Note: the PDK is modified. The flow below ran on IHP SG13G2 with a modified .lib file, in which the cells' delays, pin capacitances and power were randomly rescaled. The results are therefore not those of the original IHP SG13G2. The other PDK files (.lef, .gds, wire RC) are unchanged.

## src/rtl/pr_pkg.sv

```systemverilog
// Shared widths, phase constants and payload types for the FFT peak/phase extractor.
package pr_pkg;
  localparam int unsigned BIN_W = 11;
  localparam int unsigned MAG_W = 25;

  typedef shortint phase_t;

  localparam phase_t            PHASE_PI  = 16'sd25736;
  localparam logic signed [16:0] PHASE_2PI = 17'sd51472;

  typedef struct packed {
    logic [BIN_W-1:0] bin;
    logic [MAG_W-1:0] mag;
    phase_t           phase;
  } peak_t;

  typedef enum logic {WAIT_SOP, COLLECT} in_state_t;
  typedef enum logic {OUT_IDLE, OUT_EMIT} out_state_t;
endpackage

```

## src/rtl/phase_wrap.sv

```systemverilog
// Combinational phase difference, wrapped into [-pi, pi) in Q3.13.
module phase_wrap
  import pr_pkg::*;
(
  input  phase_t phase,
  input  phase_t ref_phase,
  output phase_t dphase
);
  localparam logic signed [16:0] PI17 = 17'(PHASE_PI);

  logic signed [16:0] diff;
  logic signed [16:0] wrapped;

  always_comb begin
    diff    = 17'(phase) - 17'(ref_phase);
    wrapped = diff;
    if (diff >= PI17)       wrapped = diff - PHASE_2PI;
    else if (diff < -PI17)  wrapped = diff + PHASE_2PI;
    dphase = phase_t'(wrapped[15:0]);
  end
endmodule

```

## src/rtl/fft_peak_phase.sv

```systemverilog
// Per-channel peak search over polar FFT frames; emits one result beat per
// channel with phase relative to channel 0 once a full set has been received.
module fft_peak_phase
  import pr_pkg::*;
#(
  parameter int unsigned NCH    = 3,
  parameter int unsigned POW    = BIN_W,
  parameter int unsigned MWIDTH = MAG_W,
  parameter int unsigned BIN_LO = 1,
  parameter int unsigned BIN_HI = 1023,
  parameter int unsigned MODE   = 0
)(
  input  logic                      clk,
  input  logic                      reset,
  input  logic                      sink_valid,
  input  logic                      sink_sop,
  input  logic                      sink_eop,
  input  logic [MWIDTH-1:0]         sink_mag,
  input  logic [15:0]               sink_phase,
  output logic                      source_valid,
  output logic                      source_sop,
  output logic                      source_eop,
  output logic [$clog2(NCH)-1:0]    source_chan,
  output logic [POW-1:0]            source_bin,
  output logic [MWIDTH-1:0]         source_mag,
  output logic [15:0]               source_dphase,
  output logic                      error
);
  localparam int unsigned    CH_W    = $clog2(NCH);
  localparam logic [POW-1:0] BIN_MAX = '1;
  localparam logic [POW-1:0] LO      = POW'(BIN_LO);
  localparam logic [POW-1:0] HI      = POW'(BIN_HI);

  in_state_t        in_state, in_next;
  out_state_t       out_state, out_next;
  logic [POW-1:0]   bin_cnt, cur_bin;
  logic [CH_W-1:0]  ch, ochan;
  peak_t            best, base, best_nx, sel;
  peak_t            res    [NCH];
  peak_t            shadow [NCH];
  logic             take, hit, frame_ok, frame_bad, set_done;
  phase_t           wrap_d;

  assign cur_bin = sink_sop ? '0 : bin_cnt;
  assign take    = sink_valid && (in_state == COLLECT || sink_sop);

  always_ff @(posedge clk or posedge reset) begin
    if (reset) in_state <= WAIT_SOP;
    else       in_state <= in_next;
  end

  always_comb begin
    in_next = in_state;
    if (take) in_next = (sink_eop || cur_bin == BIN_MAX) ? WAIT_SOP : COLLECT;
  end

  // Frame-end classification and candidate peak update for the current beat.
  always_comb begin
    frame_ok  = take && sink_eop && (cur_bin == BIN_MAX);
    frame_bad = take && (sink_eop ^ (cur_bin == BIN_MAX));
    base = best;
    if (sink_sop) begin
      base.bin   = BIN_W'(LO);
      base.mag   = '0;
      base.phase = '0;
    end
    if (MODE == 1 && ch != '0) hit = (cur_bin == POW'(res[0].bin));
    else hit = (cur_bin >= LO) && (cur_bin <= HI) && (MAG_W'(sink_mag) > base.mag);
    best_nx = base;
    if (hit) begin
      best_nx.bin   = BIN_W'(cur_bin);
      best_nx.mag   = MAG_W'(sink_mag);
      best_nx.phase = phase_t'(sink_phase);
    end
  end

  always_ff @(posedge clk or posedge reset) begin
    if (reset) begin
      bin_cnt  <= '0;
      ch       <= '0;
      best     <= '0;
      error    <= 1'b0;
      set_done <= 1'b0;
      for (int k = 0; k < int'(NCH); k++) begin
        res[k]    <= '0;
        shadow[k] <= '0;
      end
    end else begin
      error    <= frame_bad;
      set_done <= 1'b0;
      if (take) begin
        best    <= best_nx;
        bin_cnt <= cur_bin + 1'b1;
        if (frame_bad) ch <= '0;
        else if (frame_ok) begin
          for (int k = 0; k < int'(NCH); k++)
            if (CH_W'(k) == ch) res[k] <= best_nx;
          if (ch == CH_W'(NCH - 1)) begin
            ch       <= '0;
            set_done <= 1'b1;
            for (int k = 0; k < int'(NCH); k++)
              shadow[k] <= (k == int'(NCH) - 1) ? best_nx : res[k];
          end else begin
            ch <= ch + 1'b1;
          end
        end
      end
    end
  end

  always_ff @(posedge clk or posedge reset) begin
    if (reset) out_state <= OUT_IDLE;
    else       out_state <= out_next;
  end

  always_comb begin
    out_next = out_state;
    case (out_state)
      OUT_IDLE: if (set_done) out_next = OUT_EMIT;
      OUT_EMIT: if (ochan == CH_W'(NCH - 1)) out_next = OUT_IDLE;
      default:  out_next = OUT_IDLE;
    endcase
  end

  always_comb begin
    sel = shadow[0];
    for (int k = 0; k < int'(NCH); k++)
      if (CH_W'(k) == ochan) sel = shadow[k];
  end

  phase_wrap u_wrap (
    .phase     (sel.phase),
    .ref_phase (shadow[0].phase),
    .dphase    (wrap_d)
  );

  logic              valid_nx, sop_nx, eop_nx;
  logic [CH_W-1:0]   chan_nx;
  logic [POW-1:0]    bin_nx;
  logic [MWIDTH-1:0] mag_nx;
  logic [15:0]       dphase_nx;

  // Result fields hold between bursts; only valid drops.
  always_comb begin
    valid_nx  = 1'b0;
    sop_nx    = source_sop;
    eop_nx    = source_eop;
    chan_nx   = source_chan;
    bin_nx    = source_bin;
    mag_nx    = source_mag;
    dphase_nx = source_dphase;
    if (out_state == OUT_EMIT) begin
      valid_nx  = 1'b1;
      sop_nx    = (ochan == '0);
      eop_nx    = (ochan == CH_W'(NCH - 1));
      chan_nx   = ochan;
      bin_nx    = POW'(sel.bin);
      mag_nx    = MWIDTH'(sel.mag);
      dphase_nx = wrap_d;
    end
  end

  always_ff @(posedge clk or posedge reset) begin
    if (reset) begin
      ochan         <= '0;
      source_valid  <= 1'b0;
      source_sop    <= 1'b0;
      source_eop    <= 1'b0;
      source_chan   <= '0;
      source_bin    <= '0;
      source_mag    <= '0;
      source_dphase <= '0;
    end else begin
      ochan         <= (out_state == OUT_EMIT) ? ochan + 1'b1 : '0;
      source_valid  <= valid_nx;
      source_sop    <= sop_nx;
      source_eop    <= eop_nx;
      source_chan   <= chan_nx;
      source_bin    <= bin_nx;
      source_mag    <= mag_nx;
      source_dphase <= dphase_nx;
    end
  end
endmodule

```

## config.mk

```make
export PLATFORM = ihp-sg13g2
export DESIGN_NAME = fft_peak_phase
export DESIGN_NICKNAME = d
export VERILOG_FILES = /design/src/rtl/pr_pkg.sv /design/src/rtl/phase_wrap.sv /design/src/rtl/fft_peak_phase.sv
export SDC_FILE = /design/constraint.sdc
export NUM_CORES = 1
export LEC_CHECK = 0
export BUFFER_PORTS_ARGS = -buffer_cell sg13g2_buf_2
export CORE_UTILIZATION = 55
export DETAILED_ROUTE_END_ITERATION = 10
export HOLD_SLACK_MARGIN = 0.1
export LIB_FILES = /design/modified/sg13g2_stdcell_typ_1p20V_25C.lib
export PLACE_DENSITY = 0.79
export SLEW_MARGIN = 30
export SYNTH_ARGS = -nofsm -noshare
export SYNTH_HDL_FRONTEND = slang
export SYNTH_SLANG_ARGS = --single-unit
export TNS_END_PERCENT = 100
```

## constraint.sdc

```tcl
create_clock -name clk -period 19.1 [get_ports clk]
set_input_delay 2.865 -clock clk [delete_from_list [all_inputs] [get_ports clk]]
set_output_delay 2.865 -clock clk [all_outputs]
set_load 0.005 [all_outputs]
```

## ihp-sg13g2_excerpts/config.mk

```make
# Some lines of ihp-sg13g2/config.mk
# The design's config.mk overrides what is set with ?=.
export DONT_USE_CELLS += \
sg13g2_lgcp_1 \
sg13g2_sighold \
sg13g2_slgcp_1 \
sg13g2_dfrbp_2
export IO_PLACER_V ?= Metal2
export IO_PLACER_H ?= Metal3
export MIN_ROUTING_LAYER    ?= Metal2
export MAX_ROUTING_LAYER    ?= Metal5
```

## ihp-sg13g2_excerpts/tech.lef

```lef
# Some lines of ihp-sg13g2/lef/sg13g2_tech.lef
LAYER Metal1
  TYPE ROUTING ;
  DIRECTION HORIZONTAL ;
  PITCH 0.42 ;
  WIDTH 0.16 ;
END Metal1
LAYER Metal2
  TYPE ROUTING ;
  DIRECTION VERTICAL ;
  PITCH 0.48 ;
  WIDTH 0.20 ;
END Metal2
LAYER Metal3
  TYPE ROUTING ;
  DIRECTION HORIZONTAL ;
  PITCH 0.42 ;
  WIDTH 0.20 ;
END Metal3
LAYER Metal4
  TYPE ROUTING ;
  DIRECTION VERTICAL ;
  PITCH 0.48 ;
  WIDTH 0.20 ;
END Metal4
LAYER Metal5
  TYPE ROUTING ;
  DIRECTION HORIZONTAL ;
  PITCH 0.42 ;
  WIDTH 0.20 ;
END Metal5
# Some lines of ihp-sg13g2/lef/sg13g2_stdcell.lef
SITE CoreSite
  CLASS CORE ;
  SIZE 0.48 BY 3.78 ;
END CoreSite
```

## ihp-sg13g2_excerpts/setRC.tcl

```tcl
# Some lines of ihp-sg13g2/setRC.tcl
# kohm/um and pF/um, for estimates until the routed wires are extracted.
set_layer_rc -layer Metal2 -resistance 2.53519E-03 -capacitance 1.69121E-04
set_layer_rc -layer Metal3 -resistance 1.54329E-03 -capacitance 1.82832E-04
set_layer_rc -layer Metal4 -resistance 6.31424E-04 -capacitance 1.66454E-04
set_layer_rc -layer Metal5 -resistance 6.84051E-04 -capacitance 8.57431E-05
set_wire_rc -signal -resistance 2.07259E-03 -capacitance 1.73072E-04
set_wire_rc -clock -resistance 2.48603E-03 -capacitance 1.44812E-04
```

## ihp-sg13g2_excerpts/modified/cells.lib

```liberty
/* modified .lib: these are not the original PDK's values */
/* An excerpt, not the whole library; the values are the modified ones that the flow read. Cells:
   for some kinds of gate, the type with the most instances after synthesis of the first run. It
   also covers part of the worst setup path after synthesis of the first run. Some of that path's
   arcs have their delay table, with only the index points near the path's slews and loads. Where
   several tables fit an arc's edges, the slowest sets its delay; tables that set no delay on this
   path are left out. The other tables are samples, cut to their first index points. Other cells,
   attributes and tables are omitted. */
/* /design/modified/sg13g2_stdcell_typ_1p20V_25C.lib (modified) */
library (sg13g2_stdcell_typ_1p20V_25C) {
  delay_model : table_lookup;
  capacitive_load_unit (1,pf);
  leakage_power_unit : "1pW";
  time_unit : "1ns";
  voltage_unit : "1V";
  nom_voltage : 1.2;
  power_lut_template (POWER_7x7ds1) {
    variable_1 : input_transition_time;
    variable_2 : total_output_net_capacitance;
  }
  lu_table_template (TIMING_DELAY_7x7ds1) {
    variable_1 : input_net_transition;
    variable_2 : total_output_net_capacitance;
  }
  power_lut_template (passive_POWER_7x1ds1) {
    variable_1 : input_transition_time;
  }
  cell (sg13g2_a21oi_1) {
    area : 9.072;
    cell_leakage_power : 73.2653;
    pin (Y) {
      direction : "output";
      function : "!((A1*A2)+B1)";
      max_capacitance : 0.3;
    }
    pin (A1) {
      direction : "input";
      capacitance : 0.00268239;
    }
    pin (A2) {
      direction : "input";
      capacitance : 0.00271405;
    }
    pin (B1) {
      direction : "input";
      capacitance : 0.00256168;
    }
  }
  cell (sg13g2_a22oi_1) {
    area : 10.8486;
    pin (Y) {
      direction : "output";
      function : "!((A1*A2)+(B1*B2))";
      max_capacitance : 0.3;
      timing () {
        related_pin : "A2";
        timing_sense : negative_unate;
        timing_type : combinational;
        when : "(A1 * B1)";
        cell_fall (TIMING_DELAY_7x7ds1) {
          index_1 ("0.0186, 0.0966, 0.174");
          index_2 ("0.001, 0.0234");
          values ( \
            "0.0387058, 0.114682", \
            "0.0628569, 0.144547", \
            "0.0792874, 0.170675" \
          );
        }
      }
    }
    pin (A1) {
      direction : "input";
      capacitance : 0.00276221;
    }
    pin (A2) {
      direction : "input";
      capacitance : 0.00275516;
    }
    pin (B1) {
      direction : "input";
      capacitance : 0.0027037;
    }
    pin (B2) {
      direction : "input";
      capacitance : 0.0026837;
    }
  }
  cell (sg13g2_and2_1) {
    area : 9.072;
    cell_leakage_power : 66.0528;
    pin (X) {
      direction : "output";
      function : "(A*B)";
      max_capacitance : 0.3;
      timing () {
        related_pin : "B";
        timing_sense : positive_unate;
        timing_type : combinational;
        cell_rise (TIMING_DELAY_7x7ds1) {
          index_1 ("0.0186, 0.0966");
          index_2 ("0.001, 0.0234");
          values ( \
            "0.0673212, 0.132722", \
            "0.0966929, 0.162843" \
          );
        }
      }
    }
    pin (A) {
      direction : "input";
      capacitance : 0.00251713;
    }
    pin (B) {
      direction : "input";
      capacitance : 0.00251076;
    }
  }
  cell (sg13g2_buf_1) {
    area : 7.2576;
    cell_leakage_power : 41.9205;
    pin (X) {
      direction : "output";
      function : "A";
      max_capacitance : 0.3;
      timing () {
        related_pin : "A";
        timing_sense : positive_unate;
        timing_type : combinational;
        cell_rise (TIMING_DELAY_7x7ds1) {
          index_1 ("0.0186, 0.0966");
          index_2 ("0.001, 0.0234");
          values ( \
            "0.05318, 0.123387", \
            "0.0887825, 0.159674" \
          );
        }
      }
    }
    pin (A) {
      direction : "input";
      capacitance : 0.00239919;
    }
  }
  cell (sg13g2_dfrbpq_1) {
    area : 48.9888;
    cell_leakage_power : 214.417;
    pin (Q) {
      direction : "output";
      function : "IQ";
      max_capacitance : 0.3;
      timing () {
        related_pin : "CLK";
        timing_sense : non_unate;
        timing_type : rising_edge;
        cell_rise (TIMING_DELAY_7x7ds1) {
          index_1 ("0.0186, 0.0966");
          index_2 ("0.001, 0.0234");
          values ( \
            "0.123486, 0.175029", \
            "0.153168, 0.205165" \
          );
        }
      }
    }
    pin (CLK) {
      direction : "input";
      capacitance : 0.00288047;
      internal_power () {
        rise_power (passive_POWER_7x1ds1) {
          index_1 ("0.0186, 0.0966");
          values ( \
            "0.00640714, 0.00618309" \
          );
        }
      }
    }
    pin (D) {
      direction : "input";
      capacitance : 0.0014764;
    }
    pin (RESET_B) {
      direction : "input";
      capacitance : 0.00529013;
    }
    ff (IQ,IQN) {
      clear : "RESET_B'";
      clocked_on : "CLK";
      next_state : "D";
    }
  }
  cell (sg13g2_inv_1) {
    area : 5.4432;
    cell_leakage_power : 50.4026;
    pin (Y) {
      direction : "output";
      function : "!(A)";
      max_capacitance : 0.3;
      timing () {
        related_pin : "A";
        timing_sense : negative_unate;
        timing_type : combinational;
        cell_rise (TIMING_DELAY_7x7ds1) {
          index_1 ("0.0186, 0.0966, 0.174");
          index_2 ("0.001, 0.0234");
          values ( \
            "0.0172743, 0.0713134", \
            "0.0334601, 0.106998", \
            "0.0415458, 0.135265" \
          );
        }
      }
    }
    pin (A) {
      direction : "input";
      capacitance : 0.00232263;
    }
  }
  cell (sg13g2_mux2_1) {
    area : 18.144;
    cell_leakage_power : 152.73;
    pin (X) {
      direction : "output";
      function : "(!S*A0)+(S*A1)";
      max_capacitance : 0.3;
      timing () {
        related_pin : "A0";
        timing_sense : positive_unate;
        timing_type : combinational;
        cell_rise (TIMING_DELAY_7x7ds1) {
          index_1 ("0.0966, 0.174");
          index_2 ("0.001, 0.0234");
          values ( \
            "0.0721395, 0.116836", \
            "0.0873632, 0.132622" \
          );
        }
      }
      internal_power () {
        related_pin : "S";
        rise_power (POWER_7x7ds1) {
          index_1 ("0.0186, 0.0966");
          index_2 ("0.001, 0.0234, 0.039");
          values ( \
            "0.0084414, 0.00879535, 0.00882093", \
            "0.00835645, 0.00869246, 0.00874677" \
          );
        }
      }
    }
    pin (A0) {
      direction : "input";
      capacitance : 0.00214102;
    }
    pin (A1) {
      direction : "input";
      capacitance : 0.00222115;
    }
    pin (S) {
      direction : "input";
      capacitance : 0.00388874;
    }
  }
  cell (sg13g2_nand2_1) {
    area : 7.2576;
    cell_leakage_power : 62.5591;
    pin (Y) {
      direction : "output";
      function : "!(A*B)";
      max_capacitance : 0.3;
    }
    pin (A) {
      direction : "input";
      capacitance : 0.00245304;
    }
    pin (B) {
      direction : "input";
      capacitance : 0.0025314;
    }
  }
  cell (sg13g2_nand4_1) {
    area : 10.8864;
    pin (Y) {
      direction : "output";
      function : "!(A*B*C*D)";
      max_capacitance : 0.3;
      timing () {
        related_pin : "C";
        timing_sense : negative_unate;
        timing_type : combinational;
        cell_rise (TIMING_DELAY_7x7ds1) {
          index_1 ("0.0186, 0.0966");
          index_2 ("0.001, 0.0234");
          values ( \
            "0.0210525, 0.0616603", \
            "0.0407547, 0.089203" \
          );
        }
      }
    }
    pin (A) {
      direction : "input";
      capacitance : 0.00244038;
    }
    pin (B) {
      direction : "input";
      capacitance : 0.00255879;
    }
    pin (C) {
      direction : "input";
      capacitance : 0.00257471;
    }
    pin (D) {
      direction : "input";
      capacitance : 0.00254944;
    }
  }
  cell (sg13g2_nor2_1) {
    area : 7.2576;
    cell_leakage_power : 58.8757;
    pin (Y) {
      direction : "output";
      function : "!(A+B)";
      max_capacitance : 0.3;
    }
    pin (A) {
      direction : "input";
      capacitance : 0.00334475;
    }
    pin (B) {
      direction : "input";
      capacitance : 0.00321097;
    }
  }
  cell (sg13g2_nor4_1) {
    area : 10.8864;
    pin (Y) {
      direction : "output";
      function : "!(A+B+C+D)";
      max_capacitance : 0.3;
      timing () {
        related_pin : "A";
        timing_sense : negative_unate;
        timing_type : combinational;
        cell_rise (TIMING_DELAY_7x7ds1) {
          index_1 ("0.0186, 0.0966");
          index_2 ("0.001, 0.0234");
          values ( \
            "0.081109, 0.267821", \
            "0.0988127, 0.286071" \
          );
        }
      }
    }
    pin (A) {
      direction : "input";
      capacitance : 0.00328543;
    }
    pin (B) {
      direction : "input";
      capacitance : 0.0033033;
    }
    pin (C) {
      direction : "input";
      capacitance : 0.00326956;
    }
    pin (D) {
      direction : "input";
      capacitance : 0.00311585;
    }
  }
  cell (sg13g2_o21ai_1) {
    area : 9.072;
    cell_leakage_power : 77.2504;
    pin (Y) {
      direction : "output";
      function : "!((A1+A2)*B1)";
      max_capacitance : 0.3;
      timing () {
        related_pin : "A2";
        timing_sense : negative_unate;
        timing_type : combinational;
        cell_rise (TIMING_DELAY_7x7ds1) {
          index_1 ("0.0186, 0.0966, 0.174");
          index_2 ("0.001, 0.0234");
          values ( \
            "0.0643322, 0.238", \
            "0.0966871, 0.277191", \
            "0.119396, 0.315475" \
          );
        }
      }
      internal_power () {
        related_pin : "B1";
        rise_power (POWER_7x7ds1) {
          index_1 ("0.0186, 0.0966, 0.174");
          index_2 ("0.001, 0.0234");
          values ( \
            "0.00150174, 0.00195714", \
            "0.00136574, 0.00174785", \
            "0.00149723, 0.00161957" \
          );
        }
      }
    }
    pin (A1) {
      direction : "input";
      capacitance : 0.00276467;
    }
    pin (A2) {
      direction : "input";
      capacitance : 0.00273929;
    }
    pin (B1) {
      direction : "input";
      capacitance : 0.0026319;
    }
  }
  cell (sg13g2_or2_1) {
    area : 9.072;
    cell_leakage_power : 59.7454;
    pin (X) {
      direction : "output";
      function : "(A+B)";
      max_capacitance : 0.3;
    }
    pin (A) {
      direction : "input";
      capacitance : 0.00192563;
    }
    pin (B) {
      direction : "input";
      capacitance : 0.00179175;
    }
  }
  cell (sg13g2_or3_1) {
    area : 12.7008;
    pin (X) {
      direction : "output";
      function : "(A+B+C)";
      max_capacitance : 0.3;
      timing () {
        related_pin : "A";
        timing_sense : positive_unate;
        timing_type : combinational;
        cell_fall (TIMING_DELAY_7x7ds1) {
          index_1 ("0.0186, 0.0966");
          index_2 ("0.001, 0.0234");
          values ( \
            "0.11435, 0.178802", \
            "0.137577, 0.202162" \
          );
        }
      }
    }
    pin (A) {
      direction : "input";
      capacitance : 0.0020235;
    }
    pin (B) {
      direction : "input";
      capacitance : 0.00197155;
    }
    pin (C) {
      direction : "input";
      capacitance : 0.0018744;
    }
  }
  cell (sg13g2_xor2_1) {
    area : 14.5152;
    cell_leakage_power : 81.3195;
    pin (X) {
      direction : "output";
      function : "(A^B)";
      max_capacitance : 0.3;
      timing () {
        related_pin : "A";
        timing_sense : non_unate;
        timing_type : combinational;
        cell_rise (TIMING_DELAY_7x7ds1) {
          index_1 ("0.0186, 0.0966");
          index_2 ("0.001, 0.0234");
          values ( \
            "0.0634243, 0.20592", \
            "0.0943268, 0.241668" \
          );
        }
      }
    }
    pin (A) {
      direction : "input";
      capacitance : 0.00551546;
    }
    pin (B) {
      direction : "input";
      capacitance : 0.00493019;
    }
  }
}
```

# results with the modified .lib
The excerpt's cells in the synthesized netlist of the first run
- cells by type (cell ; count ; area (µm²)):
    dfrbpq_1 ; 388 ; 19007.7
    mux2_1 ; 312 ; 5660.9
    o21ai_1 ; 201 ; 1823.5
    nand2_1 ; 196 ; 1422.5
    buf_1 ; 98 ; 711.2
    nor2_1 ; 85 ; 616.9
    inv_1 ; 82 ; 446.3
    a21oi_1 ; 78 ; 707.6
    a22oi_1 ; 64 ; 694.3
    xor2_1 ; 30 ; 435.5
    and2_1 ; 28 ; 254.0
    nand4_1 ; 13 ; 141.5
    nor4_1 ; 13 ; 141.5
    or2_1 ; 9 ; 81.6
    or3_1 ; 7 ; 88.9
    other types (21) ; 366 ; 4624.9
    total ; 1970 ; 36858.9

Slew, load and delay along the worst setup path after synthesis of the first run
Ideal clock, no wire load.
- path type: input to register
- input arrival: 2.8650 ns
- arcs (cell ; timing arc ; transitions ; slew at the input (ns) ; load capacitance (pF) ; arc delay (ns)):
    buf_1 ; A->X ; rise->rise ; 0.0000 ; 0.0187 ; 0.1000
    and2_1 ; B->X ; rise->rise ; 0.0906 ; 0.0028 ; 0.0998
    a22oi_1 ; A2->Y ; rise->fall ; 0.0262 ; 0.0026 ; 0.0465
    o21ai_1 ; A2->Y ; fall->rise ; 0.0398 ; 0.0028 ; 0.0874
    a22oi_1 ; B1->Y ; rise->fall ; 0.0746 ; 0.0039 ; 0.0567
    or3_1 ; A->X ; fall->fall ; 0.0464 ; 0.0024 ; 0.1266
    buf_1 ; A->X ; fall->fall ; 0.0278 ; 0.0092 ; 0.0822
    nor4_1 ; A->Y ; fall->rise ; 0.0411 ; 0.0028 ; 0.1016
    o21ai_1 ; A1->Y ; rise->fall ; 0.0804 ; 0.0050 ; 0.0941
    nand4_1 ; C->Y ; fall->rise ; 0.0602 ; 0.0026 ; 0.0348
    a21oi_1 ; B1->Y ; rise->fall ; 0.0258 ; 0.0038 ; 0.0248
    buf_4 ; A->X ; fall->fall ; 0.0451 ; 0.0196 ; 0.0943
    buf_2 ; A->X ; fall->fall ; 0.0329 ; 0.0252 ; 0.1074
    buf_2 ; A->X ; fall->fall ; 0.0546 ; 0.0269 ; 0.1208
    o21ai_1 ; A1->Y ; fall->rise ; 0.0577 ; 0.0066 ; 0.1329
    mux2_1 ; A0->X ; rise->rise ; 0.1138 ; 0.0015 ; 0.0764
- data arrival time: 4.2513 ns
- data required time: 19.0094 ns
- slack: 14.7582 ns

# results with the modified .lib
==> reports/results.ini, run 1 <==
[yosys]
ys_seq_area_share_pct=51.6
yosys_warnings=1
avgSynthCellArea_um2=18.7
synth_nets=2016
yosys_most_used_dff=dfrbpq_1
ys_ff_latch=388
syn_area_um2=36900
synth_cells=1970
synth_cell_types=36
yosys-top-cells-area=dfrbpq_1 (52%), mux2_1 (15%), o21ai_1 (4.9%), nand2_1 (3.9%), buf_8 (2.0%)
synth_top_cell_by_area=dfrbpq_1
yosys.area.top_type_share_pct=51.6

[outcome]
status=complete, no violations

[detailed_routing]
metal2_length_um=32800
first_pass_iters=5
vias=14528
ant_nets=0
routed_wl_um=65300
wl_metal4_um=1610
routed.top_layer=Metal4
drc=0
drt-vias-per-instance=6.77
metal3_length_um=30900
first_iter_violations=790
wl_per_cell_um=30.4

[clock_network]
root_buffer=buf_8
cts_made_buffers=58
cts_tree=built
clock_latency_ns=0.38
clkSlewWorstSetupHoldPaths_ns=0.03
h-tree-depth=3
cts_max_path_buffers=3
cts.sinks=388
hold_buffers=0
cts_resized=0
cts_setup_buffers=0

[global_route]
grt_pass1_vias=14962
grt_overflow=0
antenna_found_initial=0
grt_first_pass_wirelength_um=102000
grt_use_total_pct=9.77
grt_max_degree=9

[die]
die_w_um=294
ios=104
placementRows=68
fp.dieH_um=294
start_util_pct=55.5
dieArea_um2=86400
n_tap_cell=0
coreArea_um2=66400

[sta]
max_freq_mhz=195
rsz0062_at_grt=no
timing.final.hold_violations=0
worst_slack_ns=13.97
finClkSkew_ns=0.0150
min_period_ns=5.13
setup_violations=0
fin_crit_sh_pct=26.9
slew_headroom_pct=80.2
totalNegativeSetupSlack_ns=0
slew_viol_final=0
worst_slew_pin_slew_ns=0.497
fanout_violations=0

[cells_and_area]
layout-drive-gt1-share_pct=8.62
nNetsFinal=2187
fin_util_pct=59.8
final_area_um2=39700
n_antenna_cell=0
final_cell_mix=dfrbpq_1 (388), mux2_1 (312), buf_1 (208), o21ai_1 (201), nand2_1 (196)
nFillCells=3224
final_common_cell=dfrbpq_1
area_delta_synth_final_pct=7.68

[setup_path]
crit_path_start_kind=primary input
critical_path_class=primary input to flip-flop
crit_path_end_kind=flip-flop
required_ns=19.39
cp_max_fo=8
crit_arrival_ns=5.43

[pwr]
leakage_nw=811
power_density_nw_per_um2=31.5
vdd_ir_drop_max_uv=2200

[flow_run]
cap_violations=0

[place]
dpl_cell_area_um2=36900
preCtsSetupSlack_ns=13.66
numPortBuffers=103
gp_congestion=0.514
hpwl_um=50200

[hold_path]
worstHoldPathType=flip-flop to flip-flop

[per-stage QoR]
step           std cells  hold WS, ns  power [mW]
2_1_floorplan       1970        0.150       0.738
3_3_place_gp        2081        0.205       0.753
3_5_place_dp        2081        0.214       0.757
4_1_cts             2147        0.220        1.25
5_1_grt             2147        0.227        1.29
6_report            2147        0.218        1.25
[critical path, cell delays in order]
cell and delay [ns]:
buf_2 0.07, buf_1 0.16, nor4_1 0.18, and2_1 0.16, nand2_1 0.08, nor4_2 0.16, nand2_1 0.08, nor2_1 0.10
nand4_1 0.14, inv_1 0.15, buf_1 0.19, buf_1 0.20, buf_1 0.22, buf_1 0.26, buf_1 0.26, mux2_1 0.14
[kinds of logic (layout without fill, tap and decap cells)]
group	Yosys count	count (layout)	share of synthesized area (%)
compound gates	393	393	10.6
buf+inv	282	459	7.66
mux	312	312	15.4
simple gates	545	545	12.8
xor+xnor	50	50	1.97
flops	388	388	51.6
[metal layers]
layer,vias to the layer above,track usage (%)
Metal1,7436,-
Metal2,6787,22.8
Metal3,305,16.6
Metal4,0,0.193
Metal5,-,0
[layout make-up]
| cell class | count | area [um^2] | area share, % |
|---|---|---|---|
| clock buffers | 65 | 2750 | 6.93 |
| clock inverters | 1 | 10.9 | 0.0274 |
| inverters | 82 | 446 | 1.12 |
| multi-input cells | 1300 | 15000 | 37.9 |
| flip-flops and latches | 388 | 19000 | 47.9 |
| repair buffers | 311 | 2440 | 6.16 |
[cell usage after synthesis (28+ instances only)]
master / n
nor2b_1: 30
xor2_1: 30
nand3b_1: 30
dfrbpq_1: 388
a21oi_1: 78
and2_1: 28
nand2b_1: 52
nor2_1: 85
buf_1: 98
nand3_1: 32
inv_1: 82
buf_2: 46
buf_8: 31
o21ai_1: 201
mux2_1: 312
a22oi_1: 64
nand2_1: 196
[state kept, by name, summed over array words and instances, names as in the netlist, 2 cells and up]
register / count
best: 52
bin_cnt: 11
ch: 2
ochan: 2
res: 104
shadow: 156
source_bin: 11
source_chan: 2
source_dphase: 16
source_mag: 25
[worst paths after layout]
kind / start / slack (ns) / depth (start not counted) / to
max reg2reg: ochan[0] / 15.81 / 17 / source_dphase[7]
min in group asynchronous: reset / 2.74 / 2 / shadow[74]
max: sink_sop / 13.97 / 16 / shadow[71]
max in group asynchronous: reset / 14.27 / 10 / source_dphase[5]
min: set_done / 0.22 / 2 / out_state
min reg2reg: set_done / 0.22 / 2 / out_state
[power breakdown]
part	internal, mW	total [mW]	switching (mW)
Combinational	0.0234	0.0843	0.0607
Sequential	0.656	0.669	0.0134
Clock	0.256	0.498	0.241
No activity file was read; power rests on OpenSTA's default activity.
==> inputs of run 2 (changes only) <==
==> constraint.sdc (replaced) <==
create_clock -name clk -period 5 [get_ports clk]
set_input_delay 0.75 -clock clk [delete_from_list [all_inputs] [get_ports clk]]
set_output_delay 0.75 -clock clk [all_outputs]
set_load 0.005 [all_outputs]
# results with the modified .lib
==> run 2 against run 1 <==
  * Cell area rose by 0.12%
  * Largest cell class unchanged
  * Via count down 0.21%
  * Worst hold slack lost 0.0011 ns
  * Critical endpoint is now source_dphase[7]
  * First-iteration DRC count is 7.5% higher
  * Cell count rose by 0.28%
  * Critical path type is now flip-flop to flip-flop
==> reports/results.ini, run 2 (synthesized netlist as in run 1, its figures left out) <==
[setup_path]
crit_family=compound AO/OA/AOI/OAI gates  ; was buffers and inverters
required_ns=5.29  ; was 19.39 ns
cp_max_fo=8  ; unchanged
r2r-end=source_dphase[7]  ; unchanged
reg2reg_depth=16  ; was 17
cpMaxStageDelayCell=a221oi_1  ; was buf_1
path_cells=buf_1 > buf_1 > buf_1 > and2_1 > a22oi_1 > a221oi_1 > a21oi_2 > a221oi_1 > xnor2_1 > a221oi_1 > o21ai_1 > a221oi_1 > buf_1 > or2_1 > and4_1 > or4_1  ; was buf_2 > buf_1 > nor4_1 > and2_1 > nand2_1 > nor4_2 > nand2_1 > nor2_1 > nand4_1 > inv_1 > buf_1 > buf_1 > buf_1 > buf_1 > buf_1 > mux2_1
crit_path_end_kind=flip-flop  ; unchanged
critPathBufInv=4  ; was 8
reg2reg_slack_ns=1.76  ; was 15.81 ns
crit_path_start_kind=flip-flop  ; was primary input
critical_path_class=flip-flop to flip-flop  ; was primary input to flip-flop
cp.depth=16  ; unchanged
cp-endpoint=source_dphase[7]  ; was shadow[71]
startpoint=ochan[1]  ; was sink_sop
crit_arrival_ns=3.54  ; was 5.43 ns
max_stage_delay_ns=0.44  ; was 0.26 ns
worstReg2RegStart=ochan[1]  ; was ochan[0]

[die]
n_tap_cell=0  ; unchanged
fp.dieH_um=294  ; unchanged
coreArea_um2=66400  ; unchanged
start_util_pct=55.5  ; unchanged
ios=104  ; unchanged
placementRows=68  ; unchanged
dieArea_um2=86400  ; unchanged
die_w_um=294  ; unchanged

[cells_and_area]
area_delta_synth_final_pct=7.81  ; was 7.68%
final_area_um2=39700  ; about the same
nNetsFinal=2193  ; was 2187
final_common_cell=dfrbpq_1  ; unchanged
largest_reg_flops=156  ; unchanged
n_antenna_cell=0  ; unchanged
regMostFlops=shadow  ; unchanged
final_cell_mix=dfrbpq_1 (388), mux2_1 (312), buf_1 (212), o21ai_1 (201), nand2_1 (196)  ; was dfrbpq_1 (388), mux2_1 (312), buf_1 (208), o21ai_1 (201), nand2_1 (196)
largestRegisters=shadow x156, res x104, best x52  ; unchanged
layout-drive-gt1-share_pct=8.73  ; was 8.62%

[detailed_routing]
drt-vias-per-instance=6.73  ; was 6.77
wl_per_cell_um=30.3  ; was 30.4 um
vias=14498  ; was 14528
first_pass_iters=5  ; unchanged
first_iter_violations=849  ; was 790
drc=0  ; unchanged
routed_wl_um=65200  ; was 65300 um
ant_nets=0  ; unchanged
metal3_length_um=31000  ; was 30900 um
routed.top_layer=Metal5  ; was Metal4
wl_metal4_um=1460  ; was 1610 um
metal2_length_um=32800  ; about the same

[sta]
fanout_violations=0  ; unchanged
finClkSkew_ns=0.0172  ; was 0.0150 ns
totalNegativeSetupSlack_ns=0  ; unchanged
rsz0062_at_grt=no  ; unchanged
setup_violations=0  ; unchanged
worst_slew_pin_slew_ns=0.494  ; was 0.497 ns
timing.final.hold_violations=0  ; unchanged
fin_crit_sh_pct=64.9
min_period_ns=3.24
slew_headroom_pct=80.3  ; was 80.2%
max_freq_mhz=308
slew_viol_final=0  ; unchanged

[global_route]
grt_first_pass_wirelength_um=102000  ; about the same
antenna_found_initial=0  ; unchanged
grt_pass1_vias=14971  ; was 14962
grt_max_degree=9  ; unchanged
grt_overflow=0  ; unchanged
grt_use_total_pct=9.76  ; was 9.77%

[clock_network]
cts_tree=built  ; unchanged
clock_latency_ns=0.38  ; about the same
cts_setup_buffers=0  ; unchanged
clkSlewWorstSetupHoldPaths_ns=0.03  ; about the same
h-tree-depth=3  ; unchanged
root_buffer=buf_8  ; unchanged
hold_buffers=0  ; unchanged
cts_resized=0  ; unchanged
cts_made_buffers=58  ; unchanged
cts.sinks=388  ; unchanged
cts_max_path_buffers=3  ; unchanged

[pwr]
power_density_nw_per_um2=120  ; was 31.5 nW/um^2
leakage_nw=810  ; was 811 nW
vdd_ir_drop_max_uv=1610  ; was 2200 uV

[place]
hpwl_um=50400  ; was 50200 um
dpl_cell_area_um2=37000  ; was 36900 um^2
gp_congestion=0.508  ; was 0.514
numPortBuffers=103  ; unchanged

[flow_run]
cap_violations=0  ; unchanged

[outcome]
status=complete, no violations  ; unchanged

[hold_path]
worstHoldPathType=flip-flop to flip-flop  ; unchanged

==> run 2: worst min-delay path by stage <==
stage / startpoint / end / depth (start not counted)
after global placement: set_done / out_state / 2
after global routing: set_done / out_state / 2
after floorplan: out_state / source_valid / 0
final: set_done / out_state / 2
after detailed placement: set_done / out_state / 2
after CTS: set_done / out_state / 2
==> run 2: tightest hold or removal path, stage by stage, from the launching register on <==
cell      delay [ns]
dfrbpq_1        0.13
inv_1           0.02
a21oi_1         0.04
==> run 2: stage by stage <==
stage | setup WS [ns] | power (mW) | hold slack [ns] | util, % | instances
2_1_floorplan | 1.31 | 2.80 | 0.150 | - | 1970
3_3_place_gp | 1.81 | 2.88 | 0.206 | 55.7 | 2087
3_5_place_dp | 1.65 | 2.90 | 0.211 | 55.7 | 2087
4_1_cts | 1.79 | 4.79 | 0.210 | 59.9 | 2153
5_1_grt | 1.49 | 4.95 | 0.220 | 59.9 | 2153
6_report | 1.76 | 4.79 | 0.217 | 59.9 | 2153
==> run 2: power by group <==
group | switching [mW] | internal, mW
clock | 0.922 | 0.978
combinational | 0.235 | 0.0902
sequential | 0.0548 | 2.50
total | 1.21 | 3.57
==> run 2: layer usage <==
layer | global-route usage (%) | vias up
Metal1 | - | 7428
Metal2 | 22.8 | 6728
Metal3 | 16.7 | 340
Metal4 | 0.0842 | 2
Metal5 | 0 | -
==> run 2: area by class of cell <==
| cell class | instances | area (um^2) |
|---|---|---|
| clock buffer | 65 | 2750 |
| clock inverter | 1 | 10.9 |
| fill | 3221 | 26600 |
| inverter | 82 | 448 |
| multi-input combinational | 1300 | 15000 |
| sequential | 388 | 19000 |
| timing repair buffer | 317 | 2490 |
==> inputs of run 3 (changes only) <==
--- a/config.mk
+++ b/config.mk
@@ -10,7 +10,7 @@
 export DETAILED_ROUTE_END_ITERATION = 10
 export HOLD_SLACK_MARGIN = 0.1
 export LIB_FILES = /design/modified/sg13g2_stdcell_typ_1p20V_25C.lib
-export PLACE_DENSITY = 0.79
+export PLACE_DENSITY = 0.82
 export SLEW_MARGIN = 30
 export SYNTH_ARGS = -nofsm -noshare
 export SYNTH_HDL_FRONTEND = slang
==> constraint.sdc (replaced) <==
create_clock -name clk -period 2.8 [get_ports clk]
set_input_delay 0.42 -clock clk [delete_from_list [all_inputs] [get_ports clk]]
set_output_delay 0.42 -clock clk [all_outputs]
set_load 0.005 [all_outputs]
# results with the modified .lib
==> run 3 against run 2 <==
  * Worst hold slack improved by 0.0018 ns
  * Sequential share of layout area shrank 0.31 points
  * Non-clock buffer count increased by 29
  * Power grew 79%
  * Clock skew down 0.0043 ns
  * Cell count increased by 1.3%
  * Utilization is 0.39 points higher
  * Sequential cell count is the same
  * Cell area grew 0.66%
  * Wire length rose by 5.5%
==> reports/results.ini, run 3 (synthesized netlist as in run 1, its figures left out) <==
[cells_and_area]
layout-drive-gt1-share_pct=9.30  ; was 8.73%
nNetsFinal=2222  ; was 2193
final_common_cell=dfrbpq_1  ; unchanged
n_antenna_cell=0  ; unchanged
largest_reg_flops=156  ; unchanged
final_area_um2=40000  ; was 39700 um^2
area_delta_synth_final_pct=8.52  ; was 7.81%
largestRegisters=shadow x156, res x104, best x52  ; unchanged
final_cell_mix=dfrbpq_1 (388), mux2_1 (312), buf_1 (226), o21ai_1 (201), nand2_1 (196)  ; was dfrbpq_1 (388), mux2_1 (312), buf_1 (212), o21ai_1 (201), nand2_1 (196)
regMostFlops=shadow  ; unchanged

[setup_path]
crit_path_end_kind=flip-flop  ; unchanged
worstReg2RegStart=ochan[0]  ; was ochan[1]
reg2reg_slack_ns=0.35  ; was 1.76 ns
r2r-end=source_dphase[5]  ; was source_dphase[7]
crit_path_start_kind=flip-flop  ; unchanged
cp_common_cell=a221oi_1
required_ns=3.09  ; was 5.29 ns
cpMaxStageDelayCell=a221oi_1  ; unchanged
reg2reg_depth=15  ; was 16
startpoint=ochan[0]  ; was ochan[1]
max_stage_delay_ns=0.32  ; was 0.44 ns
path_cells=buf_2 > nor2b_2 > buf_1 > a22oi_1 > and2_1 > a221oi_1 > o21ai_1 > nand2b_1 > a221oi_1 > o21ai_1 > a221oi_1 > buf_1 > nor4_1 > or4_1 > nand4_1  ; was buf_1 > buf_1 > buf_1 > and2_1 > a22oi_1 > a221oi_1 > a21oi_2 > a221oi_1 > xnor2_1 > a221oi_1 > o21ai_1 > a221oi_1 > buf_1 > or2_1 > and4_1 > or4_1
cp-endpoint=source_dphase[5]  ; was source_dphase[7]
cp_max_fo=8  ; unchanged
crit_arrival_ns=2.74  ; was 3.54 ns
critical_path_class=flip-flop to flip-flop  ; unchanged

[outcome]
status=complete, no violations  ; unchanged

[pwr]
vdd_ir_drop_max_uv=6500  ; was 1610 uV
power_density_nw_per_um2=215  ; was 120 nW/um^2
leakage_nw=807  ; was 810 nW

[place]
gp_congestion=0.500  ; was 0.508
hpwl_um=51900  ; was 50400 um
dpl_cell_area_um2=37200  ; was 37000 um^2
numPortBuffers=103  ; unchanged

[detailed_routing]
wl_per_cell_um=31.5  ; was 30.3 um
ant_nets=0  ; unchanged
wl_metal4_um=2900  ; was 1460 um
vias=15111  ; was 14498
metal2_length_um=34100  ; was 32800 um
routed_wl_um=68800  ; was 65200 um
first_iter_violations=1112  ; was 849
first_pass_iters=5  ; unchanged
drt-vias-per-instance=6.93  ; was 6.73
metal3_length_um=31800  ; was 31000 um
drc=0  ; unchanged

[clock_network]
cts_made_buffers=58  ; unchanged
root_buffer=buf_8  ; unchanged
cts_resized=0  ; unchanged
clock_latency_ns=0.38  ; about the same
cts.sinks=388  ; unchanged
cts_tree=built  ; unchanged
cts_setup_buffers=0  ; unchanged
cts_max_path_buffers=3  ; unchanged
h-tree-depth=3  ; unchanged
hold_buffers=0  ; unchanged
clkSlewWorstSetupHoldPaths_ns=0.03  ; about the same

[die]
n_tap_cell=0  ; unchanged
dieArea_um2=86400  ; unchanged
start_util_pct=55.5  ; unchanged
die_w_um=294  ; unchanged
ios=104  ; unchanged
placementRows=68  ; unchanged
coreArea_um2=66400  ; unchanged
fp.dieH_um=294  ; unchanged

[sta]
fin_crit_sh_pct=87.4  ; was 64.9%
fanout_violations=0  ; unchanged
min_period_ns=2.45  ; was 3.24 ns
finClkSkew_ns=0.0129  ; was 0.0172 ns
setup_violations=0  ; unchanged
totalNegativeSetupSlack_ns=0  ; unchanged
slew_headroom_pct=84.2  ; was 80.3%
rsz0062_at_grt=no  ; unchanged
max_freq_mhz=409  ; was 308 MHz
timing.final.hold_violations=0  ; unchanged
slew_viol_final=0  ; unchanged
worst_slew_pin_slew_ns=0.396  ; was 0.494 ns

[flow_run]
cap_violations=0  ; unchanged

[global_route]
grt_pass1_vias=15320  ; was 14971
antenna_found_initial=0  ; unchanged
grt_first_pass_wirelength_um=107000  ; was 102000 um
grt_use_total_pct=10.3  ; was 9.76%
grt_overflow=0  ; unchanged
grt_max_degree=9  ; unchanged

[hold_path]
worstHoldPathType=flip-flop to flip-flop  ; unchanged
whs_path_depth=2  ; unchanged

run 3: cell count changes in the layout (fill, tap and decap cells not counted), sizes merged:
cell,before,now
buf,382,411
run 3: worst max-delay path: cells and delay by family (launching register included):
family,cells,cell delay [ns]
AOI/OAI and AO/OA,6,1.14
and+or+nand+nor,6,0.50
DFF,1,0.18
buffers and inverters,3,0.51
run 3: layout make-up:
| class | count | area, um^2 |
|---|---|---|
| clock buffers | 65 | 2750 |
| multi-input cells | 1300 | 15000 |
| flip-flops and latches | 388 | 19000 |
| repair buffers | 346 | 2750 |
| clock inverters | 1 | 10.9 |
| inverters | 82 | 452 |
| fillers | 3158 | 26400 |
run 3: stage by stage:
step	std cells	total power, mW	worst slack, ns	hold slack, ns	util (%)
2_1_floorplan	1970	4.97	0.732	0.150	-
3_3_place_gp	2114	5.15	0.370	0.208	56.1
3_5_place_dp	2116	5.18	0.0818	0.209	56.1
4_1_cts	2182	8.59	0.395	0.198	60.3
5_1_grt	2182	8.88	0.119	0.188	60.3
6_report	2182	8.59	0.353	0.219	60.3
run 3: worst min path at each step:
stage | slack, ns | from | end
final | 0.22 | source_dphase[11] | source_dphase[11]
after global routing | 0.19 | sink_phase[7] | best[7]
after CTS | 0.20 | sink_phase[7] | best[7]
after floorplan | 0.15 | out_state | source_valid
after detailed placement | 0.21 | ch[0] | ch[0]
after global placement | 0.21 | ch[0] | ch[0]
run 3: layer usage:
metal   part of all wire, %  global-route usage, %
Metal2                   50                   24.6
Metal4                  4.2                  0.213
Metal3                   46                   17.1
Metal5                0.035                      0
run 3: where the power goes:
part	internal (mW)	switching, mW	total [mW]
clock network	1.75	1.68	3.42
logic	0.165	0.432	0.598
registers	4.47	0.0936	4.57
total	6.38	2.20	8.59
